### src/rtl/mem_port_arbiter.sv
// Shares one memory port between instruction fetch and data access.
// Data wins over fetch, bounded by a streak guard; fixed memory latency.
module mem_port_arbiter #(
  parameter int AW         = 32,
  parameter int DW         = 32,
  parameter int LAT        = 1,
  parameter int MAX_STREAK = 4
) (
  input  logic          CLK,
  input  logic          Reset,
  input  logic          i_req,
  input  logic [AW-1:0] i_addr,
  output logic [DW-1:0] i_rdata,
  output logic          i_ack,
  input  logic          d_req,
  input  logic          d_we,
  input  logic [AW-1:0] d_addr,
  input  logic [DW-1:0] d_wdata,
  output logic [DW-1:0] d_rdata,
  output logic          d_ack,
  output logic          mem_en,
  output logic          mem_we,
  output logic [AW-1:0] mem_addr,
  output logic [DW-1:0] mem_wdata,
  input  logic [DW-1:0] mem_rdata,
  output logic          busy
);

  localparam int CW = (LAT > 1) ? $clog2(LAT) : 1;
  localparam int SW = $clog2(MAX_STREAK + 1);

  typedef enum logic [1:0] {
    IDLE,
    BUSY,
    DONE
  } state_t;

  state_t          r_state, w_state;
  logic [CW-1:0]   r_cnt, w_cnt;
  logic [SW-1:0]   r_streak, w_streak;
  logic            r_own_d, w_own_d;
  logic            r_mem_en, w_mem_en;
  logic            r_mem_we, w_mem_we;
  logic [AW-1:0]   r_mem_addr, w_mem_addr;
  logic [DW-1:0]   r_mem_wdata, w_mem_wdata;
  logic [DW-1:0]   r_i_rdata, w_i_rdata;
  logic [DW-1:0]   r_d_rdata, w_d_rdata;
  logic            r_i_ack, w_i_ack;
  logic            r_d_ack, w_d_ack;
  logic            r_busy, w_busy;
  logic            w_grant_d;
  logic            w_sat;

  assign w_sat     = (r_streak == SW'(MAX_STREAK));
  // Fetch only overtakes a pending data request once the streak saturates
  assign w_grant_d = d_req && !(i_req && w_sat);

  always_comb begin
    w_state     = r_state;
    w_cnt       = r_cnt;
    w_streak    = r_streak;
    w_own_d     = r_own_d;
    w_mem_en    = r_mem_en;
    w_mem_we    = r_mem_we;
    w_mem_addr  = r_mem_addr;
    w_mem_wdata = r_mem_wdata;
    w_i_rdata   = r_i_rdata;
    w_d_rdata   = r_d_rdata;
    w_i_ack     = 1'b0;
    w_d_ack     = 1'b0;
    unique case (r_state)
      IDLE: begin
        if (i_req || d_req) begin
          w_state  = BUSY;
          w_mem_en = 1'b1;
          w_cnt    = CW'(LAT - 1);
          w_own_d  = w_grant_d;
          if (w_grant_d) begin
            w_mem_we    = d_we;
            w_mem_addr  = d_addr;
            w_mem_wdata = d_wdata;
            if (!i_req)
              w_streak = '0;
            else if (!w_sat)
              w_streak = r_streak + SW'(1);
          end else begin
            w_mem_we   = 1'b0;
            w_mem_addr = i_addr;
            w_streak   = '0;
          end
        end
      end
      BUSY: begin
        if (r_cnt != '0) begin
          w_cnt = r_cnt - CW'(1);
        end else begin
          w_state  = DONE;
          w_mem_en = 1'b0;
          w_mem_we = 1'b0;
          if (r_own_d) begin
            w_d_ack = 1'b1;
            if (!r_mem_we)
              w_d_rdata = mem_rdata;
          end else begin
            w_i_ack   = 1'b1;
            w_i_rdata = mem_rdata;
          end
        end
      end
      DONE:    w_state = IDLE;
      default: w_state = IDLE;
    endcase
    w_busy = (w_state != IDLE);
  end

  always_ff @(posedge CLK) begin
    if (Reset) begin
      r_state     <= IDLE;
      r_cnt       <= '0;
      r_streak    <= '0;
      r_own_d     <= 1'b0;
      r_mem_en    <= 1'b0;
      r_mem_we    <= 1'b0;
      r_mem_addr  <= '0;
      r_mem_wdata <= '0;
      r_i_rdata   <= '0;
      r_d_rdata   <= '0;
      r_i_ack     <= 1'b0;
      r_d_ack     <= 1'b0;
      r_busy      <= 1'b0;
    end else begin
      r_state     <= w_state;
      r_cnt       <= w_cnt;
      r_streak    <= w_streak;
      r_own_d     <= w_own_d;
      r_mem_en    <= w_mem_en;
      r_mem_we    <= w_mem_we;
      r_mem_addr  <= w_mem_addr;
      r_mem_wdata <= w_mem_wdata;
      r_i_rdata   <= w_i_rdata;
      r_d_rdata   <= w_d_rdata;
      r_i_ack     <= w_i_ack;
      r_d_ack     <= w_d_ack;
      r_busy      <= w_busy;
    end
  end

  assign i_rdata   = r_i_rdata;
  assign i_ack     = r_i_ack;
  assign d_rdata   = r_d_rdata;
  assign d_ack     = r_d_ack;
  assign mem_en    = r_mem_en;
  assign mem_we    = r_mem_we;
  assign mem_addr  = r_mem_addr;
  assign mem_wdata = r_mem_wdata;
  assign busy      = r_busy;

endmodule

### config.mk
export PLATFORM = asap7
export DESIGN_NAME = mem_port_arbiter
export DESIGN_NICKNAME = d
export VERILOG_FILES = /design/src/rtl/mem_port_arbiter.sv
export SDC_FILE = /design/constraint.sdc
export NUM_CORES = 1
export LEC_CHECK = 0
export BUFFER_PORTS_ARGS = -buffer_cell BUFx3_ASAP7_75t_R
export CAP_MARGIN = 20
export CORE_MARGIN = 1
export CORE_UTILIZATION = 40
export CORNER = TC
export DETAILED_ROUTE_END_ITERATION = 16
export PLACE_DENSITY = 0.7
export SYNTH_ARGS = -nofsm -noshare
export SYNTH_HDL_FRONTEND = slang
export SYNTH_SLANG_ARGS = --single-unit
### constraint.sdc
# times in ps, capacitances in fF
create_clock -name CLK -period 210 [get_ports CLK]
set_input_delay 0 -clock CLK [delete_from_list [all_inputs] [get_ports CLK]]
set_output_delay 0 -clock CLK [all_outputs]
set_load 5 [all_outputs]
### asap7_excerpts/config.mk
# From asap7/config.mk (excerpt)
# A value set with ?= is a default, which the design's own settings replace.
export DONT_USE_CELLS          = *x1p*_ASAP7* *xp*_ASAP7*
export DONT_USE_CELLS          += SDF* ICG*
export PLACE_DENSITY ?= 0.60
export MIN_ROUTING_LAYER       ?= M2
export MIN_CLK_ROUTING_LAYER   ?= M4
export MAX_ROUTING_LAYER       ?= M7
### asap7_excerpts/tech.lef
# From asap7/lef/asap7_tech_1x_201209.lef (excerpt)
LAYER M2
  TYPE ROUTING ;
  DIRECTION HORIZONTAL ;
  WIDTH 0.018 ;
  PITCH 0.045 0.036 ;
END M2
LAYER M3
  TYPE ROUTING ;
  DIRECTION VERTICAL ;
  PITCH 0.036 ;
  WIDTH 0.018 ;
END M3
LAYER M4
  TYPE ROUTING ;
  DIRECTION HORIZONTAL ;
  PITCH 0.048 ;
  WIDTH 0.024 ;
END M4
LAYER M5
  TYPE ROUTING ;
  DIRECTION VERTICAL ;
  PITCH 0.048 ;
  WIDTH 0.024 ;
END M5
LAYER M6
  TYPE ROUTING ;
  DIRECTION HORIZONTAL ;
  PITCH 0.064 ;
  WIDTH 0.032 ;
END M6
LAYER M7
  TYPE ROUTING ;
  DIRECTION VERTICAL ;
  PITCH 0.064 ;
  WIDTH 0.032 ;
  TYPE ROUTING ;
  DIRECTION VERTICAL ;
END M7
# From asap7/lef/asap7sc7p5t_28_R_1x_220121a.lef (excerpt)
SITE asap7sc7p5t
  CLASS CORE ;
  SIZE 0.054 BY 0.270 ;
END asap7sc7p5t
### asap7_excerpts/setRC.tcl
# From asap7/setRC.tcl (excerpt)
# Resistance in kohm and capacitance in fF, per um of wire. Final timing uses extracted values instead.
set_layer_rc -layer M2 -resistance 4.62311E-02 -capacitance 1.84542E-01
set_layer_rc -layer M3 -resistance 3.63251E-02 -capacitance 1.53955E-01
set_layer_rc -layer M4 -resistance 2.03083E-02 -capacitance 1.89434E-01
set_layer_rc -layer M5 -resistance 1.93005E-02 -capacitance 1.71593E-01
set_layer_rc -layer M6 -resistance 1.18619E-02 -capacitance 1.76146E-01
set_layer_rc -layer M7 -resistance 1.25311E-02 -capacitance 1.47030E-01
set_wire_rc -signal -resistance 3.23151E-02 -capacitance 1.73323E-01
set_wire_rc -clock -resistance 5.13971E-02 -capacitance 1.44549E-01
### asap7_excerpts/cells.lib
/* Excerpt of the cell library that the flow read, with its values unchanged. It holds, for a
   selection of cell families, the type with the most total area after synthesis (run 1). Some cells
   of the worst setup path after layout (run 1) are included. Some of that path's arcs have their
   delay table, in full. All files have the units and conditions of the first. Other cells,
   attributes and tables are omitted. */
/* asap7/lib/NLDM/asap7sc7p5t_INVBUF_RVT_TT_nldm_220122.lib.gz */
library (asap7sc7p5t_INVBUF_RVT_TT_nldm_211120) {
  delay_model : table_lookup;
  capacitive_load_unit (1,ff);
  leakage_power_unit : "1pW";
  time_unit : "1ps";
  voltage_unit : "1V";
  input_threshold_pct_fall : 50;
  input_threshold_pct_rise : 50;
  nom_temperature : 25;
  nom_voltage : 0.7;
  output_threshold_pct_fall : 50;
  output_threshold_pct_rise : 50;
  slew_lower_threshold_pct_fall : 10;
  slew_lower_threshold_pct_rise : 10;
  slew_upper_threshold_pct_fall : 90;
  slew_upper_threshold_pct_rise : 90;
  operating_conditions (PVT_0P7V_25C) {
    process : 1;
    temperature : 25;
    voltage : 0.7;
  }
  cell (INVx1_ASAP7_75t_R) {
    area : 0.04374;
    leakage_power () {
      value : 51.1588;
    }
    pin (Y) {
      direction : output;
      function : "!A";
    }
    pin (A) {
      direction : input;
      capacitance : 0.619928;
    }
  }
}
/* asap7/lib/NLDM/asap7sc7p5t_OA_RVT_TT_nldm_211120.lib.gz */
library (asap7sc7p5t_OA_RVT_TT_nldm_211120) {
  cell (OA211x2_ASAP7_75t_R) {
    area : 0.11664;
    leakage_power () {
      value : 158.446;
    }
    pin (Y) {
      direction : output;
      function : "(A1 * B * C) + (A2 * B * C)";
    }
    pin (A1) {
      direction : input;
      capacitance : 0.488092;
    }
    pin (A2) {
      direction : input;
      capacitance : 0.516908;
    }
    pin (B) {
      direction : input;
      capacitance : 0.393812;
    }
    pin (C) {
      direction : input;
      capacitance : 0.404454;
    }
  }
}
/* asap7/lib/NLDM/asap7sc7p5t_SEQ_RVT_TT_nldm_220123.lib */
library (asap7sc7p5t_SEQ_RVT_TT_nldm_220123) {
  lu_table_template (delay_template_7x7) {
    variable_1 : input_net_transition;
    variable_2 : total_output_net_capacitance;
  }
  cell (DFFHQNx1_ASAP7_75t_R) {
    area : 0.2916;
    leakage_power () {
      value : 229.737;
    }
    pin (QN) {
      direction : output;
      function : "IQN";
      timing () {
        related_pin : "CLK";
        timing_sense : non_unate;
        timing_type : rising_edge;
        cell_rise (delay_template_7x7) {
          index_1 ("5, 10, 20, 40, 80, 160, 320");
          index_2 ("0.72, 1.44, 2.88, 5.76, 11.52, 23.04, 46.08");
          values ( \
            "46.8856, 51.7585, 59.6949, 73.0025, 96.6372, 142.289, 233.065", \
            "48.6113, 53.4897, 61.4278, 74.7336, 98.3684, 144.016, 234.801", \
            "51.8696, 56.7494, 64.6866, 77.9935, 101.628, 147.28, 238.056", \
            "57.2704, 62.1524, 70.0953, 83.3979, 107.046, 152.682, 243.462", \
            "64.7174, 69.5804, 77.5282, 90.8352, 114.478, 160.117, 250.894", \
            "74.8327, 79.7006, 87.6505, 100.964, 124.6, 170.263, 261.046", \
            "88.0252, 92.9301, 100.866, 114.184, 137.832, 183.475, 274.383" \
          );
        }
      }
    }
    pin (CLK) {
      direction : input;
      capacitance : 0.474736;
    }
    pin (D) {
      direction : input;
      capacitance : 0.558822;
    }
    ff (IQN,IQNN) {
      clocked_on : "CLK";
      next_state : "!D";
    }
  }
}
/* asap7/lib/NLDM/asap7sc7p5t_SIMPLE_RVT_TT_nldm_211120.lib.gz */
library (asap7sc7p5t_SIMPLE_RVT_TT_nldm_211120) {
  lu_table_template (delay_template_7x7_x1) {
    variable_1 : input_net_transition;
    variable_2 : total_output_net_capacitance;
  }
  cell (AND3x2_ASAP7_75t_R) {
    area : 0.10206;
    pin (Y) {
      direction : output;
      function : "(A * B * C)";
      timing () {
        related_pin : "B";
        timing_sense : positive_unate;
        timing_type : combinational;
        cell_fall (delay_template_7x7_x1) {
          index_1 ("5, 10, 20, 40, 80, 160, 320");
          index_2 ("1.44, 2.88, 5.76, 11.52, 23.04, 46.08, 92.16");
          values ( \
            "16.9553, 19.8918, 25.0003, 34.5848, 53.4167, 90.9173, 165.796", \
            "18.847, 21.6752, 26.7911, 36.3883, 55.2168, 92.7217, 167.61", \
            "22.4304, 25.3431, 30.47, 39.9331, 58.9039, 96.4113, 171.303", \
            "28.5514, 31.5781, 36.7727, 46.3857, 65.224, 102.691, 177.595", \
            "36.8489, 40.1069, 45.4932, 55.1912, 74.0756, 111.565, 186.444", \
            "48.0033, 51.6298, 57.3868, 67.2389, 86.1811, 123.704, 198.552", \
            "62.7836, 66.9423, 73.2449, 83.6637, 102.634, 140.023, 215.046" \
          );
        }
      }
    }
    pin (A) {
      direction : input;
      capacitance : 0.590458;
    }
    pin (B) {
      direction : input;
      capacitance : 0.550805;
    }
    pin (C) {
      direction : input;
      capacitance : 0.584114;
    }
  }
  cell (NAND2x1_ASAP7_75t_R) {
    area : 0.08748;
    leakage_power () {
      value : 91.2355;
    }
    pin (Y) {
      direction : output;
      function : "(!A) + (!B)";
    }
    pin (A) {
      direction : input;
      capacitance : 0.990183;
    }
    pin (B) {
      direction : input;
      capacitance : 0.990331;
    }
  }
  cell (OR3x1_ASAP7_75t_R) {
    area : 0.08748;
    leakage_power () {
      value : 98.7865;
    }
    pin (Y) {
      direction : output;
      function : "(A) + (B) + (C)";
    }
    pin (A) {
      direction : input;
      capacitance : 0.591509;
    }
    pin (B) {
      direction : input;
      capacitance : 0.553062;
    }
    pin (C) {
      direction : input;
      capacitance : 0.553348;
    }
  }
}
# [Word level (Yosys, flattened, before mapping)]
# Cells that the tools add are included.
[totals] out_inout_bits=133 input_bits=133 regBits=140 elab_cells=57
[classes] n_reduce_logical=15 n_addsub=2 bitwise_logic=4 mux=18 n_eq_ne=5
[op_table] op="$mux W32" count=1
[op_table] op="$reduce_and A3 Y1" count=4
[op_table] op="$mux W3" count=3
[op_table] op="$mux W1" count=8
[op_table] op="$pmux W1 S2" count=3
[op_table] op="$mux W2" count=2
[op_table] op="$ne A2 B2 Y1 const B" count=2
[op_table] op="$not A1 Y1" count=4
[op_table] op="$pmux W2 S2" count=1
[op_table] op="$reduce_and A2 Y1" count=2
[op_table] op="$reduce_and A4 Y1" count=1
[op_table] op="$reduce_bool A2 Y1" count=2
[op_table] op="$add A3 B1 Y3 const B" count=1
[op_table] op="$eq A3 B3 Y1 const B" count=1
[op_table] op="$ne A3 B3 Y1 const B" count=1
[op_table] op="$reduce_or A3 Y1" count=1
[op_table] op="$eq A2 B1 Y1 const B" count=1
[op_table] op="$logic_and A1 B1 Y1" count=2
[op_table] op="$logic_not A2 Y1" count=1
[op_table] op="$logic_not A1 Y1" count=1
[op_table] op="$logic_or A1 B1 Y1" count=1
[op_table] op="$sub A1 B1 Y1 const B" count=1

# [Depth between registers and ports, before layout]
# Gate-level depths: netlist (run 1).
[depth] depth_word=7 mapped_depth=6 mapped_depth_nobuf=4

# [Worst setup path after synthesis (run 1)]
# OpenSTA, ideal clock, no wires.
[synth_timing] path_type="flip-flop to flip-flop" start="reg r_state[0]" end="reg r_mem_addr[15] (netlist: mem_addr[15])" setup_ps=20.1 slack_ps=-24.2 t_required_ps=189.9 path_stages_with_launch=7 path_buffers=2 period_less_slack_ps=234.2 t_arrival_ps=214.1 path_cell_list="DFFHQNx1 -> AND2x2 -> OA21x2 -> BUFx4f -> BUFx3 -> OA21x2 -> AND3x2"
[synth_between] elab_chain_len=2
[synth_rtl] element="start: declaration" line="38" text="state_t r_state, w_state;"
[synth_rtl] element="start signal: assignment" line="132" text="r_state <= w_state;"
[synth_rtl] element="$logic_not A2 Y1" line="71" text="unique case (r_state)"
[synth_rtl] element="$reduce_and A2 Y1 (no line)"
[synth_rtl] element="end signal: assignment" line="138" text="r_mem_addr <= w_mem_addr;"
[synth_rtl] element="end: declaration" line="44" text="logic [AW-1:0] r_mem_addr, w_mem_addr;"
# No other way between the ends.
# A chain may end at the register's enable or synchronous reset.

# [Worst setup path after layout (run 1)]
[layout_timing] start="reg r_state[0]" end="reg r_mem_addr[21] (netlist: mem_addr[21])"
# Same word-level chain as after synthesis.

# [The excerpt's cells in the synthesized netlist (run 1)]
[synth_cell_usage] cell_type="DFFHQNx1" count=139 area_um2=40.532
[synth_cell_usage] cell_type="OA211x2" count=97 area_um2=11.314
[synth_cell_usage] cell_type="INVx1" count=142 area_um2=6.211
[synth_cell_usage] cell_type="NAND2x1" count=67 area_um2=5.861
[synth_cell_usage] cell_type="OR3x1" count=66 area_um2=5.774
[synth_cell_usage] cell_type="AND3x2" count=20 area_um2=2.041
[synth_cell_usage] cell_type="other types (19)" count=161 area_um2=15.411
[synth_cell_usage] cell_type="total" count=692 area_um2=87.145

# [Worst setup path after layout (run 1), arc by arc]
# Extracted parasitics: loads include the wires, and delays are computed at the effective capacitance, not at the whole load.
[layout_path_start] path_type="flip-flop to flip-flop" launch_clock_arrival_ps=83.3
[layout_arcs] cell_type="DFFHQNx1" arc="CLK to QN" edge_in_out="rise to rise" input_wire_delay_ps=0.0 input_transition_ps=16.2 load_cap_fF=4.49 cell_delay_ps=70.8
[layout_arcs] cell_type="INVx1" arc="A to Y" edge_in_out="rise to fall" input_wire_delay_ps=0.3 input_transition_ps=52.3 load_cap_fF=1.60 cell_delay_ps=20.4
[layout_arcs] cell_type="OR3x2" arc="B to Y" edge_in_out="fall to fall" input_wire_delay_ps=0.2 input_transition_ps=23.1 load_cap_fF=6.37 cell_delay_ps=49.7
[layout_arcs] cell_type="BUFx6f" arc="A to Y" edge_in_out="fall to fall" input_wire_delay_ps=1.8 input_transition_ps=33.5 load_cap_fF=17.03 cell_delay_ps=32.9
[layout_arcs] cell_type="OR3x1" arc="C to Y" edge_in_out="fall to fall" input_wire_delay_ps=4.7 input_transition_ps=30.4 load_cap_fF=1.42 cell_delay_ps=36.5
[layout_arcs] cell_type="AND3x2" arc="B to Y" edge_in_out="fall to fall" input_wire_delay_ps=0.2 input_transition_ps=17.0 load_cap_fF=0.78 cell_delay_ps=20.0
[layout_path_end] t_arrival_ps=320.9 t_required_ps=289.5 slack_ps=-31.4

==> results.toml, run 1 <==
[global_route]
grt_pass1_vias = 7744
grt_first_pass_wirelength_mm = 3.71
grt_overflow_total = 0
grt_usage_pct = 10.0
grt_max_degree = 41

[worst_setup_path]
path_cells = "INVx1 -> OR3x2 -> BUFx6f -> OR3x1 -> AND3x2"
end_kind = "register"
rr_startpoint = "r_state[0]"
cp_slowest_stage_delay_ps = 71
path_delay_family = "simple AND/OR/NAND/NOR gates"
critPathRequiredTime_ps = 289
cp-start-kind = "register"
path_buf_inv = 2
r2r_cells = 5
arrival_ps = 321
rrSetupSlack_ps = -31
crit_path_top_delay_cell = "DFFHQNx1"
rr_endpoint = "mem_addr[21]"
critical_path_class = "reg2reg"
path_max_fanout = 24

[min_path]
worstHoldPathCells = 6
hold_end = "mem_we"
hp-class = "in2reg"
worstHoldStart = "d_req"

[sta]
rsz0062_at_grt = "true"
finClkSkew_ps = 5.63
fmax_mhz = 4140
fin_crit_sh_pct = 115
slew_violations = 0
worstMarginPinSlew_ps = 79.4
hold_ws_ps = 5.87
finalSetupViolations = 129
hold_viol_final = 0
fin_ws_ps = -31.4
relSlewSlack_pct = 75.2
fin_crit_ps = 241

[pwr]
clkPwrFrac_pct = 35.6
pwr-share-comb_pct = 28.9
ir_drop_uv = 6970
p_total_w = 0.00258
p_sw_w = 0.000783
p_leak_nw = 154
p_per_area_mw_per_mm2 = 16600
seqPwrFrac_pct = 35.6
p_int_w = 0.00180
sw_frac_of_total_pct = 30.4

[synthesis]
yosysWarnings = 1
synth_cells = 692
yosysSeqAreaShare_pct = 46.5
synth_fp_nets = 825
synth_seq_cells = 139
avgSynthCellArea_um2 = 0.126
synthDistinctLibCells = 25
async_flop_share_pct = 0
syn_area_um2 = 87.1
synthFlopType = "DFFHQNx1"

[clock_network]
cts_tree = "built"
cts_max_level = 4
clock_latency_ps = 84
clk_path_buf_depth = 2
clock_sinks = 139
numCtsBuffers = 17
clkTransAtPathRegs_ps = 17
cts_root_buf = "BUFx4"

[floorplanning]
rows = 54
core_um2 = 214
start_util_pct = 40.7
ios = 266
die_h_um = 16.8
die_area_um2 = 281
die_x_um = 16.8

[placement]
hpwlAfterDp_mm = 1.54
numPortBuffers = 265
place_inst = 1049
routabilityCongestion = 0.551
pre_cts_ws_ps = -30.3
postPlaceCellArea_um2 = 115

[outcome]
violations = "setup timing"
status = "complete, but fails checks"

[drt]
drt-initial-drc-count = 144
drc = 0
viasPerCell = 6.13
vias = 9302
wl_per_cell_um = 1.92
wirelength_mm = 2.91
ant_nets = 0
drt-pass1-iter-count = 4

[finish]
nNetsFinal = 1530
final_area_um2 = 155
mostFrequentLayoutCell = "BUFx2"
drive_above_1_share_pct = 71.4
insertedDiodeCount = 0
syn_to_final_growth_pct = 78.2
final_cell_mix = "BUFx2 (431), BUFx3 (289), INVx1 (140)"
instances_no_fill = 1518

[run]
drv_cap = 0
[stage by stage]
step	util, %	TNS, ps
6_report	72.5	-2246
5_1_grt	72.5	-2882
4_1_cts	65.1	-1798
3_5_place_dp	53.8	-2253
3_3_place_gp	53.8	-2069
2_1_floorplan	-	-1512
[worst max path at each step]
stage                    start            to  slack (ps)  cells after the start
finish              r_state[0]  mem_addr[21]         -31                      5
floorplan           r_state[1]  mem_addr[10]         -17                      6
detailed placement  r_state[1]    d_rdata[7]         -30                      5
CTS                 r_state[0]   d_rdata[18]         -19                      4
global placement    r_state[1]   d_rdata[20]         -28                      5
global route        r_state[0]   mem_addr[0]         -35                      5
[worst min-delay path: stages]
cell	delay, ps
BUFx2	14
BUFx3	19
BUFx2	20
NOR2x1	11
AO21x1	20
AO32x1	18
[synth_stat cells, types with 5 or more instances]
cell / number / area share (%)
AND2x2: 7 / 0.70
AND3x1: 14 / 1.4
AND3x2: 20 / 2.3
BUFx2: 33 / 2.8
BUFx3: 8 / 0.80
BUFx6f: 9 / 1.5
DFFHQNx1: 139 / 47
INVx1: 142 / 7.1
NAND2x1: 67 / 6.7
NOR2x1: 5 / 0.50
OA211x2: 97 / 13
OA21x2: 35 / 4.1
OR2x2: 32 / 3.2
OR3x1: 66 / 6.6
[flip-flops by register name, indices dropped and copies added (netlist names)]
| signal | count |
|---|---|
| r_streak | 3 |
| d_ack | 1 |
| mem_addr | 32 |
| mem_we | 1 |
| mem_wdata | 32 |
| r_own_d | 1 |
| busy | 1 |
| i_ack | 1 |
| r_state | 2 |
| mem_en | 1 |
| i_rdata | 32 |
| d_rdata | 32 |
[kinds of logic after synthesis]
| kind of cell | after synthesis | synth area share, % |
|---|---|---|
| xor+xnor | 1 | 0.184 |
| simple gates | 214 | 21.9 |
| flops | 139 | 46.5 |
| buf+inv | 196 | 12.7 |
| compound gates | 142 | 18.7 |
[layout make-up]
cell class	count	area [µm²]
Sequential cell	139	40.5
Clock buffer	20	4.68
Inverter	143	6.30
Clock inverter	12	2.95
Tap cell	108	3.15
Fill cell	849	58.9
Multi-Input combinational cell	358	38.0
Timing Repair Buffer	738	59.7
[power by group through the flow]
stage | Sequential [W] | Combinational (W) | Clock, W
after CTS | 0.000916 | 0.000658 | 0.000923
final | 0.000917 | 0.000745 | 0.000917
after detailed placement | 0.000943 | 0.000581 | 0
after floorplan | 0.000939 | 0.000413 | 0
after global placement | 0.000943 | 0.000580 | 0
after global routing | 0.000919 | 0.000770 | 0.000950
[layer usage]
layer,track usage (%),vias to the layer above,wire (µm)
M4,5.55,166,341
M1,-,3652,-
M5,3.62,2,145
M3,19.0,731,1470
M2,21.3,4751,953
M6,0,0,0
M7,0,-,0
[repair_timing]
| item | CTS | global route |
|---|---|---|
| hold buffers | 218 | 213 |
| gates cloned | 1 | 1 |
| endpoints found under the hold margin | 138 | 71 |
| resized for setup | 10 | 2 |
| setup buffers | 2 | 2 |
| endpoints found under the setup margin | 130 | 132 |
| pin swaps | 9 | 3 |
Power figures use the tool's default switching activity.
==> run 2, diff against run 1 <==
--- a/config.mk
+++ b/config.mk
@@ -7,11 +7,12 @@
 export LEC_CHECK = 0
 export BUFFER_PORTS_ARGS = -buffer_cell BUFx3_ASAP7_75t_R
 export CAP_MARGIN = 20
+export CORE_ASPECT_RATIO = 0.6
 export CORE_MARGIN = 1
-export CORE_UTILIZATION = 40
+export CORE_UTILIZATION = 45
 export CORNER = TC
 export DETAILED_ROUTE_END_ITERATION = 16
-export PLACE_DENSITY = 0.7
+export PLACE_DENSITY = 0.77
 export SYNTH_ARGS = -nofsm -noshare
 export SYNTH_HDL_FRONTEND = slang
 export SYNTH_SLANG_ARGS = --single-unit
==> run 2 against run 1 <==
Sequential power up 0.7%. Critical path type unchanged. Utilization up 12 points. Clock-buffer cell count up 8. The flow still finishes with violations (setup timing). Hold slack worse by 1.6 ps. Wire length up 18%. Worst setup slack better by 2.0 ps. Largest cell class unchanged. Die area down 9.2%. First-iteration DRC count down 7.6%.
==> results.toml, run 2 (synthesis gave the netlist of run 1 again) <==
[floorplanning]
die_h_um = 12.8
core_um2 = 189
die_area_um2 = 255
ios = 266
die_x_um = 20.0
rows = 39
start_util_pct = 46.2

[outcome]
status = "complete, but fails checks"
violations = "setup timing"

[pwr]
sw_frac_of_total_pct = 27.9
p_int_w = 0.00193
ir_drop_uv = 8950
seqPwrFrac_pct = 34.4
clkPwrFrac_pct = 34.6
p_per_area_mw_per_mm2 = 16700
p_sw_w = 0.000749
p_leak_nw = 168
pwr-share-comb_pct = 30.9

[global_route]
grt_overflow_total = 0
grt_usage_pct = 12.3
grt_first_pass_wirelength_mm = 4.00
grt_pass1_vias = 7839
grt_max_degree = 86

[worst_setup_path]
critical_path_class = "reg2reg"
path_cells = "INVx2 -> OR3x2 -> BUFx12f -> NAND2x1 -> OA211x2"
end_kind = "register"
cp-start-kind = "register"
crit_path_top_delay_cell = "DFFHQNx1"
critPathRequiredTime_ps = 279
cp_slowest_stage_delay_ps = 61
arrival_ps = 309
path_max_fanout = 28

[drt]
viasPerCell = 6.59
wl_per_cell_um = 2.26
drt-pass1-iter-count = 4
m4_length_um = 480
ant_nets = 0
wirelength_mm = 3.43
vias = 9998
wl_m3_mm = 1.64
drc = 0
m2Wirelength_mm = 1.14
drt-initial-drc-count = 133

[placement]
hpwlAfterDp_mm = 1.58
place_inst = 1014
routabilityCongestion = 0.560
pre_cts_ws_ps = -24.1
numPortBuffers = 265

[finish]
nNetsFinal = 1558
final_cell_mix = "BUFx2 (432), BUFx3 (286), INVx1 (140)"
syn_to_final_growth_pct = 84.0
insertedDiodeCount = 0
drive_above_1_share_pct = 73.0
mostFrequentLayoutCell = "BUFx2"
instances_no_fill = 1516

[sta]
finalSetupViolations = 133
fin_crit_sh_pct = 114
fin_crit_ps = 239
fmax_mhz = 4180
rsz0062_at_grt = "true"
fin_ws_ps = -29.4
relSlewSlack_pct = 65.9
slew_violations = 0
finClkSkew_ps = 5.11
hold_viol_final = 0
worstMarginPinSlew_ps = 109

[clock_network]
cts_tree = "built"
numCtsBuffers = 17
cts_root_buf = "BUFx4"
cts_max_level = 4
clk_path_buf_depth = 2
clock_latency_ps = 84
clkTransAtPathRegs_ps = 15
clock_sinks = 139

[min_path]
hp-class = "in2reg"

[run]
drv_cap = 0
## run 2: cell types whose count changed in the layout (fill, tap and decap cells not counted), moves of 3 or more
cell,previous run,this run
BUFx10,19,24
BUFx12f,2,13
BUFx3,289,286
BUFx6f,13,30
CKINVDCx5p33,4,0
INVx3,0,3
NAND2x1,31,18
NAND2x2,36,49
## run 2: metrics by stage
stage | utilization [%] | cell area [µm²] | hold slack, ps | TNS, ps | total power (W)
2_1_floorplan | - | 90.9 | 11.3 | -1512 | 0.00135
3_3_place_gp | 60.5 | 114 | 24.3 | -1694 | 0.00152
3_5_place_dp | 60.5 | 114 | 24.5 | -1930 | 0.00153
4_1_cts | 73.4 | 138 | -45.3 | -1760 | 0.00252
5_1_grt | 84.9 | 160 | 0.890 | -3177 | 0.00273
6_report | 84.9 | 160 | 4.23 | -2488 | 0.00268
## run 2: power groups by stage
stage / combinational (W) / sequential (W) / clock [W]
global route: 0.000851 / 0.000925 / 0.000954
detailed placement: 0.000584 / 0.000942 / 0
finish: 0.000829 / 0.000923 / 0.000929
CTS: 0.000675 / 0.000919 / 0.000927
global placement: 0.000581 / 0.000941 / 0
floorplan: 0.000413 / 0.000939 / 0
## run 2: per-layer routing
layer  GRT usage, %  vias to the layer above  part of all wire (%)
M1                -                     3711                     -
M2             27.3                     5123                    33
M3             22.9                      949                    48
M4             6.51                      215                    14
M5             3.74                        0                   4.9
M6                0                        0                     0
M7                0                        -                     0
## run 2: final timing paths
kind	slack, ps	end	depth (start not counted)	from
setup / recovery	-29	i_rdata[3]	5	r_state[1]
hold reg to reg	66	mem_en	2	mem_en
hold / removal	4	mem_en	6	Reset
setup reg to reg	-29	i_rdata[3]	5	r_state[1]
## run 2: layout make-up
type | instances | area (µm²)
repair buffers | 765 | 65.8
inverters | 143 | 6.30
flip-flops and latches | 139 | 40.5
clock buffers | 28 | 5.96
well taps | 78 | 2.27
multi-input cells | 359 | 39.1
clock inverters | 4 | 0.335
fillers | 614 | 28.5
## run 2: what timing repair did
item                                    in CTS  in global routing
gates cloned                                 9                 18
endpoints found under the setup margin     131                135
hold buffers                               214                216
hold endpoints to repair                   136                 68
gates resized for setup                     34                 66
pin swaps                                   61                 51
setup buffers                                6                  7
## run 2: critical path, delay by kind of cell (launching register included)
kind	cells	cell delay [ps]
AOI/OAI and AO/OA	1	30
and+or+nand+nor	2	72
DFF	1	61
buffers and inverters	2	44
==> run 3, diff against run 2 <==
--- a/config.mk
+++ b/config.mk
@@ -9,10 +9,9 @@
 export CAP_MARGIN = 20
 export CORE_ASPECT_RATIO = 0.6
 export CORE_MARGIN = 1
-export CORE_UTILIZATION = 45
+export CORE_UTILIZATION = 35
 export CORNER = TC
 export DETAILED_ROUTE_END_ITERATION = 16
-export PLACE_DENSITY = 0.77
 export SYNTH_ARGS = -nofsm -noshare
 export SYNTH_HDL_FRONTEND = slang
 export SYNTH_SLANG_ARGS = --single-unit
==> run 3 against run 2 <==
Utilization is 20 points lower. Sequential power about the same. Sequential share of layout area up 0.72 points. Maximum frequency decreased by 6.5%. Register-to-register slack worse by 17 ps. Final cell count shrank 0.66%. Wire length is 14% lower. The flow still finishes with violations (setup timing). Flip-flop and latch count stayed put. Clock power decreased by 19%. Combinational power decreased by 7.6%. Critical path depth up 1. Via count down 6.5%. Critical path type unchanged. Largest cell class unchanged.
==> results.toml, run 3 (synthesis gave the netlist of run 1 again) <==
[clock_network]
clock_latency_ps = 84
clkTransAtPathRegs_ps = 16
cts_max_level = 4
clk_path_buf_depth = 2
clock_sinks = 139
numCtsBuffers = 17
cts_root_buf = "BUFx4"
cts_tree = "built"

[floorplanning]
rows = 44
core_um2 = 241
die_area_um2 = 318
die_h_um = 14.2
start_util_pct = 36.1
die_x_um = 22.4
ios = 266

[drt]
drc = 0
drt-pass1-iter-count = 3
wirelength_mm = 2.95
vias = 9351
wl_per_cell_um = 1.96
ant_nets = 0
viasPerCell = 6.21
drt-initial-drc-count = 174

[pwr]
p_per_area_mw_per_mm2 = 15700
p_int_w = 0.00174
clkPwrFrac_pct = 30.9
ir_drop_uv = 6230
seqPwrFrac_pct = 37.7
p_leak_nw = 163
p_sw_w = 0.000698
sw_frac_of_total_pct = 28.6
p_total_w = 0.00244
pwr-share-comb_pct = 31.4

[finish]
final_cell_mix = "BUFx2 (434), BUFx3 (281), INVx1 (140)"
mostFrequentLayoutCell = "BUFx2"
syn_to_final_growth_pct = 78.9
insertedDiodeCount = 0
instances_no_fill = 1506
nNetsFinal = 1539
drive_above_1_share_pct = 72.1

[worst_setup_path]
critPathRequiredTime_ps = 288
cp-start-kind = "register"
arrival_ps = 334
end_kind = "register"
critical_path_class = "reg2reg"
path_max_fanout = 49

[global_route]
grt_usage_pct = 9.33
grt_pass1_vias = 7450
grt_first_pass_wirelength_mm = 3.74
grt_max_degree = 79
grt_overflow_total = 0

[run]
drv_cap = 0

[placement]
numPortBuffers = 265
routabilityCongestion = 0.551
place_inst = 1021
hpwlAfterDp_mm = 1.63

[sta]
finalSetupViolations = 133
rsz0062_at_grt = "true"
slew_violations = 0
relSlewSlack_pct = 55.8
fmax_mhz = 3900
fin_crit_ps = 256
fin_crit_sh_pct = 122
worstMarginPinSlew_ps = 141
fin_ws_ps = -46.1
hold_viol_final = 0
finClkSkew_ps = 5.26

[outcome]
status = "complete, but fails checks"
violations = "setup timing"

[min_path]
hp-class = "in2reg"
[run 3: final timing paths]
| check | slack (ps) | start | depth (start not counted) | to |
|---|---|---|---|---|
| max | -46 | r_state[1] | 6 | mem_addr[8] |
| min | 6 | d_req | 6 | mem_we |
| max reg2reg | -46 | r_state[1] | 6 | mem_addr[8] |
| min reg2reg | 67 | mem_en | 2 | mem_en |
[run 3: worst max-delay path: stages, from the launching register on]
cell and delay [ps]:
DFFHQNx1 59, INVx2 13, BUFx3 20, OR3x2 42, BUFx24 34, OR3x1 40, AND3x2 20
[run 3: cell type report]
cell class	count	area [µm²]
Fill cell	1066	85.3
Timing Repair Buffer	746	63.0
Sequential cell	139	40.5
Multi-Input combinational cell	359	38.6
Inverter	143	6.30
Clock buffer	27	4.62
Tap cell	88	2.57
Clock inverter	4	0.321
[run 3: metal layers]
metal | vias up | wire (µm) | track usage, %
M7 | - | 0 | 0
M6 | 0 | 0 | 0
M5 | 0 | 150 | 3.57
M4 | 175 | 337 | 4.86
M3 | 695 | 1300 | 15.5
M2 | 4811 | 1160 | 22.1
M1 | 3670 | - | -
[run 3: metrics by stage]
step	cell area [µm²]	TNS, ps	hold slack (ps)	setup slack, ps	utilization (%)
global route	156	-4253	1.18	-50.7	64.6
CTS	135	-2305	-47.3	-24.6	56.1
detailed placement	114	-2811	24.7	-35.5	47.4
global placement	114	-2735	24.2	-32.3	47.4
floorplan	90.9	-1512	11.3	-17.2	-
finish	156	-3546	6.38	-46.1	64.6
[run 3: power groups by stage]
stage	clock network [W]	registers [W]	logic (W)
finish	0.000754	0.000920	0.000766
global route	0.000784	0.000922	0.000794
CTS	0.000761	0.000919	0.000662
detailed placement	0	0.000942	0.000588
global placement	0	0.000942	0.000588
floorplan	0	0.000939	0.000413
[run 3: what timing repair did]
action	CTS	global route
endpoints found under the setup margin	132	133
hold endpoints to repair	137	68
gates resized for setup	11	45
setup buffers	2	10
pin swaps	3	21
gates cloned	2	10
hold buffers	212	218
